File: config.mk
export PLATFORM = ihp-sg13g2
export DESIGN_NAME = serial_tx_ctrl
export DESIGN_NICKNAME = d
export VERILOG_FILES = /design/src/rtl/serial_pkg.sv /design/src/rtl/bit_timer.sv /design/src/rtl/serial_tx_ctrl.sv
export SDC_FILE = /design/constraint.sdc
export NUM_CORES = 1
export LEC_CHECK = 0
export ABC_AREA = 1
export BUFFER_PORTS_ARGS = -buffer_cell sg13g2_buf_2
export CAP_MARGIN = 25
export CORE_AREA = 18 18 81 84
export DETAILED_ROUTE_END_ITERATION = 6
export DIE_AREA = 0 0 99 102
export PLACE_DENSITY_LB_ADDON = 0.25
export REMOVE_ABC_BUFFERS = 1
export SLEW_MARGIN = 20
export SYNTH_ARGS = -nofsm -noshare
export SYNTH_HDL_FRONTEND = slang
export SYNTH_HIERARCHICAL = 1
export SYNTH_SLANG_ARGS = --single-unit
File: constraint.sdc
create_clock -name clk -period 1.5 [get_ports clk]
set_input_delay 0.375 -clock clk [delete_from_list [all_inputs] [get_ports clk]]
set_output_delay 0.375 -clock clk [all_outputs]
set_load 0.005 [all_outputs]
File: src/rtl/serial_pkg.sv
// Shared types and constants for the serial transmit sequencer.
package serial_pkg;

  localparam int unsigned DATA_BITS = 8;
  localparam int unsigned BIT_CNT_W = $clog2(DATA_BITS);

  typedef enum logic [2:0] {
    IDLE,
    START,
    DATA,
    STOP,
    PARITY
  } state_t;

endpackage

File: src/rtl/bit_timer.sv
// Per-bit tick counter: counts 0..CLKS_PER_BIT-1, wraps on its own, held at 0 by clear.
module bit_timer #(
  parameter int unsigned CLKS_PER_BIT = 16
) (
  input  logic clk,
  input  logic rst_n,
  input  logic clear,
  output logic last_tick
);

  localparam int unsigned CNT_W = (CLKS_PER_BIT > 1) ? $clog2(CLKS_PER_BIT) : 1;

  logic [CNT_W-1:0] cnt;

  assign last_tick = (cnt == CNT_W'(CLKS_PER_BIT - 1));

  always_ff @(posedge clk) begin
    if (!rst_n || clear || last_tick) begin
      cnt <= '0;
    end else begin
      cnt <= cnt + CNT_W'(1);
    end
  end

endmodule

File: src/rtl/serial_tx_ctrl.sv
// Frames bytes as async serial by sequencing an external load/shift-right register.
// Optional parity bit between data and stop: define SERIAL_TX_PARITY_EN.
module serial_tx_ctrl
  import serial_pkg::*;
#(
  parameter int unsigned CLKS_PER_BIT = 16,
  parameter int unsigned STOP_BITS    = 1,
  parameter int unsigned ODD_PARITY   = 0
) (
  input  logic       clk,
  input  logic       rst_n,
  input  logic [7:0] din,
  input  logic       din_valid,
  output logic       din_ready,
  input  logic [7:0] sr_q,
  output logic       sr_sl,
  output logic [7:0] sr_pin,
  output logic       sr_sin,
  output logic       txd,
  output logic       busy,
  output logic       done
);

  if (CLKS_PER_BIT < 2 || (STOP_BITS != 1 && STOP_BITS != 2) || ODD_PARITY > 1) begin : g_bad_params
    $error("serial_tx_ctrl: illegal parameter combination");
  end

  state_t               state;
  logic [BIT_CNT_W-1:0] bit_cnt;
  logic                 last_tick;
  logic                 stop_end;
  logic                 accept;

  bit_timer #(
    .CLKS_PER_BIT(CLKS_PER_BIT)
  ) u_bit_timer (
    .clk      (clk),
    .rst_n    (rst_n),
    .clear    (state == IDLE),
    .last_tick(last_tick)
  );

  assign stop_end  = (state == STOP) && last_tick && (bit_cnt == BIT_CNT_W'(STOP_BITS - 1));
  assign din_ready = rst_n && ((state == IDLE) || stop_end);
  assign accept    = din_valid && din_ready;
  assign busy      = (state != IDLE);
  assign done      = stop_end;
  assign sr_sin    = 1'b1;

`ifdef SERIAL_TX_PARITY_EN
  logic parity_bit;

  always_ff @(posedge clk) begin
    if (!rst_n) begin
      parity_bit <= 1'b0;
    end else if (accept) begin
      parity_bit <= (^din) ^ ODD_PARITY[0];
    end
  end
`endif

  // The register has no hold mode: recirculate Q unless loading or shifting.
  always_comb begin
    sr_sl  = 1'b1;
    sr_pin = sr_q;
    if (!rst_n) begin
      sr_pin = 8'hFF;
    end else if (accept) begin
      sr_pin = din;
    end else if ((state == DATA) && last_tick) begin
      sr_sl = 1'b0;
    end
  end

  always_comb begin
    txd = 1'b1;
    case (state)
      START:   txd = 1'b0;
      DATA:    txd = sr_q[0];
`ifdef SERIAL_TX_PARITY_EN
      PARITY:  txd = parity_bit;
`endif
      default: txd = 1'b1;
    endcase
  end

  // Every transition out of a non-IDLE state lands on a last tick, so the timer wraps in step.
  always_ff @(posedge clk) begin
    if (!rst_n) begin
      state   <= IDLE;
      bit_cnt <= '0;
    end else begin
      case (state)
        IDLE: begin
          if (accept) state <= START;
        end
        START: begin
          if (last_tick) begin
            state   <= DATA;
            bit_cnt <= '0;
          end
        end
        DATA: begin
          if (last_tick) begin
            if (bit_cnt == BIT_CNT_W'(DATA_BITS - 1)) begin
`ifdef SERIAL_TX_PARITY_EN
              state <= PARITY;
`else
              state <= STOP;
`endif
              bit_cnt <= '0;
            end else begin
              bit_cnt <= bit_cnt + BIT_CNT_W'(1);
            end
          end
        end
`ifdef SERIAL_TX_PARITY_EN
        PARITY: begin
          if (last_tick) begin
            state   <= STOP;
            bit_cnt <= '0;
          end
        end
`endif
        STOP: begin
          if (last_tick) begin
            if (stop_end) begin
              state   <= accept ? START : IDLE;
              bit_cnt <= '0;
            end else begin
              bit_cnt <= bit_cnt + BIT_CNT_W'(1);
            end
          end
        end
        default: state <= IDLE;
      endcase
    end
  end

endmodule

==> out/qor.yml, run 1 <==
status: "complete, but fails checks"
violations: "negative setup slack"
yosys.area.top_type: "dfrbpq_1"
synth-main-ff-cell: "dfrbpq_1"
multi_input_area_sq_um: 831
drive_gt1_share_pct: 40.9
tightest_slew_ns: 0.164
power_frac_seq_pct: 62.7
cp.arrival_ns: 1.22
period_share_pct: 106
drc: 0
critPathLaunchType: "flop"
total_power_mw: 0.526
drv_fanout: 0
slew_headroom_pct: 93.5
cts_tree: "built"
syn_to_final_growth_pct: 32.9
p_int_mw: 0.420
hpwl_mm: 2.56
grt_pass1_vias: 870
fmax_mhz: 628
grt_remaining_overflow: 0
num_vias: 870
taps: 0
min_from: "bit_cnt[2]"
crit_top_cell: "nand2_2"
ys_ff_latch: 9
cts_htree_levels: 1
clock_path_buffers: 2
vias_per_cell: 5.09
firstDrtPassIters: 4
end_kind: "primary output"
clk_latency_ns: 0.16
pwr-share-clk_pct: 17.8
diodes: 0
rr_startpoint: "u_bit_timer/cnt[2]"
min_period_ns: 1.59
ios: 33
hold_depth: 2
r2r_cells: 11
io_buffer_count: 31
finalHoldViolCount: 0
antenna_found_initial: 0
synthTopCellsByArea: "dfrbpq_1 (31%), nand2_2 (14%), nand2_1 (8.1%), nand4_1 (6.9%), nand2b_1 (5.1%)"
gp_congestion: 0.561
die_h_microns: 102
ys_top_cells_by_count: "nand2_2 (19), nand2_1 (16), inv_1 (10), dfrbpq_1 (9), nand4_1 (9)"
seq_area_frac_synth_pct: 30.9
setup_viol: 8
crit_slowest_cell: "dfrbpq_2"
slew_viol_final: 0
setup.worst_path.class: "reg -> out"
p_leak_nw: 136
cp.required_ns: 1.12
core_sq_um: 4010
drv_cap: 0
skew_ns: 0.00149
rsz0062_at_grt: "true"
num_rows: 17
grt_use_total_pct: 4.75
start_util_pct: 35.6
dieArea_sq_um: 10100
regArea_sq_um: 445
wl_per_cell_microns: 18.7
root_buffer: "buf_2"
detail_route.iter0.violations: 77
grt_max_degree: 9
wirelength_mm: 3.19
postSynthCellCount: 115
fin_nets: 191
syn_avg_cell_area_sq_um: 12.4
fin_tns_setup_ns: -0.716
synth_top_area_share_pct: 30.9
die_x_microns: 99
swShare_pct: 20.1
numCtsBuffers: 3
netlist_area_sq_um: 1430
synth_warnings: 4
p_switching_mw: 0.106
yosysUniqueCellTypes: 25
fillers: 276
place_ws_ns: -0.000364
critical_path.max_fanout: 4
powerDensity_nw_per_um2: 277
clkTransAtPathRegs_ns: 0.06
cp_cell_sequence: "nand3_1 -> nor2_2 -> nand2_2 -> nor2_2 -> nand2_2 -> nand2_2 -> nand3_1 -> buf_2 -> nand2_2 -> nand2_2 -> buf_2"
setup_ws_ns: -0.0935
max_stage_delay_ns: 0.20
finalHoldWorstSlack_ns: 0.327
grt_pass1_wl_mm: 5.24
ant_nets: 0
holdPathEnd: "bit_cnt[2]"
r2r_end: "state[0]"
r2r_slack_ns: 0.33
yosysMostFrequentCell: "nand2_2"
comb_power_share_pct: 19.6
hp-class: "reg -> reg"
irDropWorstVdd_mv: 1.93
clock_sinks: 9
cell families (layout without fill, tap and decap cells):
kind of cell	count (synthesis)	in the layout	share of synthesized area, %
AO/OA/AOI/OAI	10	10	6.86
AND/OR/NAND/NOR	74	74	48.7
buffers and inverters	18	66	10.5
flip-flops	9	9	30.9
other	2	10	1.02
XOR/XNOR	2	2	2.03
through the flow:
stage | std cells | util, % | cell area (sq um)
final | 171 | 47.3 | 1900
after floorplan | 118 | - | 1420
after detailed placement | 159 | 44.2 | 1770
after global routing | 171 | 47.3 | 1900
after CTS | 173 | 47.8 | 1920
after global placement | 159 | 44.2 | 1770
flip-flops by register name (all words and copies together) (netlist names):
| name | cells |
|---|---|
| state | 2 |
| bit_cnt | 3 |
| u_bit_timer/cnt | 4 |
what timing repair did:
item / 4_1_cts / 5_1_grt
setup buffers: 10 / 5
pin swaps: 6 / 4
gates resized for setup: 11 / 0
setup endpoints to repair: 8 / 12
hold buffers: 0 / 0
cells in the final DEF, fill, tap and decap left out, types with 3 or more instances in the layout:
cell type  Yosys  routed
buf_2          0      37
nand2_2       19      20
nand2_1       16      15
buf_1          2      14
inv_1         10      11
tiehi          2      10
nand4_1        9       9
nand2b_1       8       8
nor2_1         7       7
dfrbpq_1       9       7
nand3_1        4       4
o21ai_1        4       4
nor2_2         3       3
a21oi_1        4       3
nor3_1         3       3
critical path: cells and delay by family (launching register included):
kind / cells / cell delay (ns)
flops: 1 / 0.20
simple gates: 9 / 0.67
buf+inv: 2 / 0.20
power by group through the flow:
stage	sequential (mW)	combinational, mW	clock (mW)
finish	0.330	0.103	0.0935
CTS	0.329	0.103	0.100
detailed placement	0.335	0.0990	0
global route	0.329	0.115	0.111
global placement	0.335	0.0972	0
floorplan	0.334	0.0475	0
layout make-up:
class / instances / share of cell area [%]
repair buffers: 49 / 22.8
clock buffers: 3 / 1.43
flip-flops and latches: 9 / 23.4
inverters: 13 / 4.40
clock inverters: 1 / 0.287
tie cells: 10 / 3.82
multi-input cells: 86 / 43.8
worst max-delay path by stage:
stage,startpoint,endpoint,cells after the start
after detailed placement,u_bit_timer/cnt[1],sr_pin[4],11
final,u_bit_timer/cnt[2],sr_pin[3],11
after global routing,u_bit_timer/cnt[2],sr_pin[3],11
after global placement,u_bit_timer/cnt[1],sr_pin[5],11
after floorplan,u_bit_timer/cnt[0],sr_pin[0],9
after CTS,u_bit_timer/cnt[0],sr_pin[3],11
per-layer routing:
metal	up-vias	routed length [microns]	global-route usage, %
Metal3	18	1490	7.54
Metal2	373	1640	11.8
Metal1	479	-	-
Metal4	0	69	0
Metal5	-	0	0
(Power assumes the default switching activity.)
==> inputs of run 2 (changes only) <==
--- a/config.mk
+++ b/config.mk
@@ -10,7 +10,10 @@
 export CAP_MARGIN = 25
-export CORE_AREA = 18 18 81 84
+export CELL_PAD_IN_SITES_DETAIL_PLACEMENT = 2
+export CELL_PAD_IN_SITES_GLOBAL_PLACEMENT = 2
+export CORE_ASPECT_RATIO = 1.1
+export CORE_UTILIZATION = 29
 export DETAILED_ROUTE_END_ITERATION = 6
-export DIE_AREA = 0 0 99 102
 export PLACE_DENSITY_LB_ADDON = 0.25
 export REMOVE_ABC_BUFFERS = 1
+export SKIP_LAST_GASP = 1
 export SLEW_MARGIN = 20
--- a/constraint.sdc
+++ b/constraint.sdc
@@ -3,2 +3,2 @@
 set_output_delay 0.375 -clock clk [all_outputs]
-set_load 0.005 [all_outputs]
+set_load 0.1 [all_outputs]
==> run 2 against run 1 <==
Compared with the run above:
- largest power group unchanged
- the run still ends with negative setup slack unresolved
- critical path type unchanged
- critical endpoint is now sr_pin[4]
- routed wire length is 16% higher
- via count fell by 2.5%
- first-iteration DRC count decreased by 45%
- clock skew hardly changed
- total power is 42% higher
==> out/qor.yml, run 2 (synthesis gave the netlist of run 1 again) <==
firstDrtPassIters: 4
diodes: 0
cp_cell_sequence: "nand3_1 -> nor2_2 -> nand2_2 -> nor2_2 -> nand2_2 -> nand2_2 -> nand3_1 -> buf_2 -> nand2_2 -> nand2_2 -> buf_16"
status: "complete, but fails checks"
clkTransAtPathRegs_ns: 0.04
rsz0062_at_grt: "true"
setup_ws_ns: -0.0809
min_period_ns: 1.58
period_share_pct: 105
r2r_end: "state[0]"
detail_route.iter0.violations: 42
start_util_pct: 30.0
crit_slowest_cell: "dfrbpq_1"
rr_startpoint: "u_bit_timer/cnt[1]"
ant_nets: 0
mostFrequentLayoutCells: "buf_2 (21), nand2_2 (20), nand2_1 (15)"
gp_congestion: 0.546
ctsHoldBuffers: 0
end_kind: "primary output"
taps: 0
hpwl_mm: 3.16
antenna_found_initial: 0
cp.required_ns: 1.12
drv_fanout: 0
grt_pass1_wl_mm: 5.92
setup.worst_path.class: "reg -> out"
tightest_slew_ns: 0.214
dieArea_sq_um: 11100
finalHoldViolCount: 0
powerDensity_nw_per_um2: 333
cts_tree: "built"
fin_nets: 188
syn_to_final_growth_pct: 57.6
num_vias: 848
regArea_sq_um: 443
r2r_slack_ns: 0.36
regMostFlops: "u_bit_timer/cnt"
grt_remaining_overflow: 0
grt_pass1_vias: 923
fmax_mhz: 633
die_h_microns: 109
setup.worst_path.end: "sr_pin[4]"
slew_viol_final: 0
clk_latency_ns: 0.17
total_power_mw: 0.749
layout_commonest_cell: "buf_2"
wirelength_mm: 3.70
grt_use_total_pct: 4.87
fin_util_pct: 47.3
p_leak_nw: 170
largest_reg_flops: 4
drc: 0
critPathLaunchType: "flop"
cp.arrival_ns: 1.21
hp-class: "reg -> reg"
root_buffer: "buf_4"
io_buffer_count: 31
die_x_microns: 102
r2r_cells: 10
setup_viol: 9
ios: 33
multi_input_area_sq_um: 826
grt_max_degree: 9
core_sq_um: 4760
critical_path.max_fanout: 3
cts_htree_levels: 1
clock_path_buffers: 2
drive_gt1_share_pct: 40.5
violations: "negative setup slack"
slew_headroom_pct: 91.5
crit_top_cell: "nand2_2"
reg.largest.list: "u_bit_timer/cnt (4), bit_cnt (3), state (2)"
max_stage_delay_ns: 0.18
numCtsBuffers: 3
vias_per_cell: 5.05
wl_per_cell_microns: 22.0
critPathLaunch: "u_bit_timer/cnt[1]"
num_rows: 19
fillers: 324
clock_sinks: 9
skew_ns: 0.00161
irDropWorstVdd_mv: 1.43
drv_cap: 0
==> run 2: layout make-up <==
cell class	count	area share (%)
Multi-Input combinational cell	86	36.7
Clock inverter	1	0.242
Clock buffer	3	1.94
Inverter	13	3.79
Timing Repair Buffer	46	34.4
Tie cell	10	3.23
Sequential cell	9	19.7
==> run 2: worst min path at each step <==
stage	start	end	slack, ns	depth (start not counted)
floorplan	u_bit_timer/cnt[2]	u_bit_timer/cnt[2]	0.27	2
detailed placement	u_bit_timer/cnt[2]	u_bit_timer/cnt[2]	0.30	2
CTS	u_bit_timer/cnt[2]	u_bit_timer/cnt[2]	0.31	2
finish	bit_cnt[2]	bit_cnt[2]	0.33	2
global route	bit_cnt[1]	bit_cnt[1]	0.36	2
global placement	u_bit_timer/cnt[2]	u_bit_timer/cnt[2]	0.28	2
==> run 2: what timing repair did <==
item	in CTS	in global routing
endpoints found under the setup margin	10	11
gates cloned	0	0
resized for setup	5	5
pin swaps	4	5
setup buffers	2	2
==> run 2: stage by stage <==
step / hold WS (ns) / cell area [sq um] / std cells / setup TNS (ns) / worst slack (ns)
global route: 0.358 / 2250 / 168 / -1.60 / -0.207
finish: 0.333 / 2250 / 168 / -0.615 / -0.0809
floorplan: 0.273 / 1420 / 118 / -2.98 / -0.323
global placement: 0.284 / 2120 / 161 / 0 / 0.0855
CTS: 0.314 / 2200 / 167 / -0.987 / -0.124
detailed placement: 0.305 / 2120 / 161 / 0 / 0.0252
==> run 2: layer usage <==
metal	track usage, %	up-vias	wire length (microns)
Metal4	0	0	14
Metal2	14.1	371	2230
Metal1	-	473	-
Metal3	6.40	4	1460
Metal5	0	-	0
==> run 2: critical path: cells and delay by family (launching register included) <==
| family | cells | cell delay, ns |
|---|---|---|
| simple gates | 9 | 0.64 |
| buf+inv | 2 | 0.23 |
| flops | 1 | 0.18 |
==> run 2: power by group <==
part	internal, mW	total (mW)	switching (mW)
sequential	0.328	0.331	0.00267
clock	0.0755	0.138	0.0628
combinational	0.123	0.280	0.157
total	0.527	0.749	0.222
==> inputs of run 3 (changes only) <==
- SKIP_CTS_REPAIR_TIMING: default -> 1
==> run 3 against run 2 <==
Compared with the run above:
- critical endpoint is now sr_pin[6]
- non-clock buffer count decreased by 2
- sequential share of layout area grew 0.13 points
- via count shrank 3.4%
- critical path depth unchanged
- die area did not move
- largest cell class unchanged
- first-iteration DRC count down 19%
- count of clock-buffer cells in the layout stayed put
- the run still ends with negative setup slack unresolved
- clock skew decreased by 0.00083 ns
- cell count fell by 1.2%
- cell area shrank 0.65%
- sequential power hardly changed
==> out/qor.yml, run 3 (synthesis gave the netlist of run 1 again) <==
ant_nets: 0
fin_util_pct: 47.0
critPathLaunchType: "flop"
gp_congestion: 0.546
routed-wl-metal4_microns: 30
cp.required_ns: 1.12
fin_tns_setup_ns: -0.698
reg.largest.list: "u_bit_timer/cnt (4), bit_cnt (3), state (2)"
detail_route.iter0.violations: 34
min_from: "u_bit_timer/cnt[2]"
comb_power_share_pct: 37.3
fmax_mhz: 630
finalHoldViolCount: 0
grt_pass1_wl_mm: 5.80
grt_remaining_overflow: 0
start_util_pct: 30.0
clk_latency_ns: 0.17
clock_path_buffers: 2
grt_max_degree: 9
setup_ws_ns: -0.0867
tightest_slew_ns: 0.214
wirelength_mm: 3.66
cts_tree: "built"
regMostFlops: "u_bit_timer/cnt"
instances_no_fill: 166
syn_to_final_growth_pct: 56.5
post-place-cells: 161
largest_reg_flops: 4
p_switching_mw: 0.219
drive_gt1_share_pct: 41.0
rr_startpoint: "u_bit_timer/cnt[0]"
io_buffer_count: 31
dpl_cell_area_sq_um: 2120
taps: 0
ios: 33
hp-class: "reg -> reg"
cp.arrival_ns: 1.21
drv_cap: 0
wl_per_cell_microns: 22.0
slew_headroom_pct: 91.5
mostFrequentLayoutCells: "buf_2 (21), nand2_2 (20), nand2_1 (15)"
critical_path.max_fanout: 6
irDropWorstVdd_mv: 1.60
finalHoldWorstSlack_ns: 0.311
grt_use_total_pct: 4.73
fin_nets: 186
cts_htree_levels: 1
status: "complete, but fails checks"
clkTransAtPathRegs_ns: 0.04
hpwl_mm: 3.16
swShare_pct: 29.4
vias_per_cell: 4.93
place_ws_ns: 0.0252
critPathLaunch: "u_bit_timer/cnt[0]"
p_leak_nw: 171
dieArea_sq_um: 11100
p_int_mw: 0.526
violations: "negative setup slack"
root_buffer: "buf_4"
fin_area_sq_um: 2240
total_power_mw: 0.746
rsz0062_at_grt: "true"
antenna_found_initial: 0
top_layer: "Metal4"
drc: 0
period_share_pct: 106
powerDensity_nw_per_um2: 334
drv_fanout: 0
setup.worst_path.class: "reg -> out"
metal2_length_mm: 2.21
power_frac_seq_pct: 44.4
core_sq_um: 4760
min_period_ns: 1.59
num_rows: 19
numCtsBuffers: 3
skew_ns: 0.000782
setup_viol: 9
grt_pass1_vias: 923
end_kind: "primary output"
die_h_microns: 109
diodes: 0
firstDrtPassIters: 4
die_x_microns: 102
num_vias: 819
clock_sinks: 9
pwr-share-clk_pct: 18.3
route.metal3.wl_mm: 1.42
slew_viol_final: 0
layout_commonest_cell: "buf_2"
run 3: power groups by stage:
stage          clock, mW  combinational (mW)  sequential [mW]
3_3_place_gp           0               0.275            0.335
6_report           0.136               0.278            0.331
3_5_place_dp           0               0.278            0.335
2_1_floorplan          0               0.141            0.334
4_1_cts            0.142               0.278            0.331
5_1_grt            0.152               0.290            0.331
run 3: per-layer routing:
layer	global-route usage [%]	vias to the layer above
Metal5	0	-
Metal4	0	0
Metal3	6.37	4
Metal2	13.5	347
Metal1	-	468
run 3: critical path: stages, from the launching register on:
cell	delay [ns]
dfrbpq_1	0.19
nand3_1	0.12
nor2_2	0.09
nand2_2	0.06
nor2_2	0.06
nand2_2	0.06
nand2_2	0.04
nand3_1	0.09
buf_4	0.12
nand2_2	0.04
nand2_2	0.07
buf_16	0.10
run 3: worst paths after layout:
path	endpoint	slack [ns]	cells after the start
setup / recovery	sr_pin[6]	-0.09	11
hold / removal	u_bit_timer/cnt[2]	0.31	2
setup reg to reg	state[0]	0.35	10
hold reg to reg	u_bit_timer/cnt[2]	0.31	2
run 3: cell type report:
cell class	count	area, sq um
multi-input combinational	86	826
clock buffer	3	43.5
sequential	9	443
inverter	13	85.3
timing repair buffer	44	760
fill	327	2520
clock inverter	1	5.44
tie	10	72.6
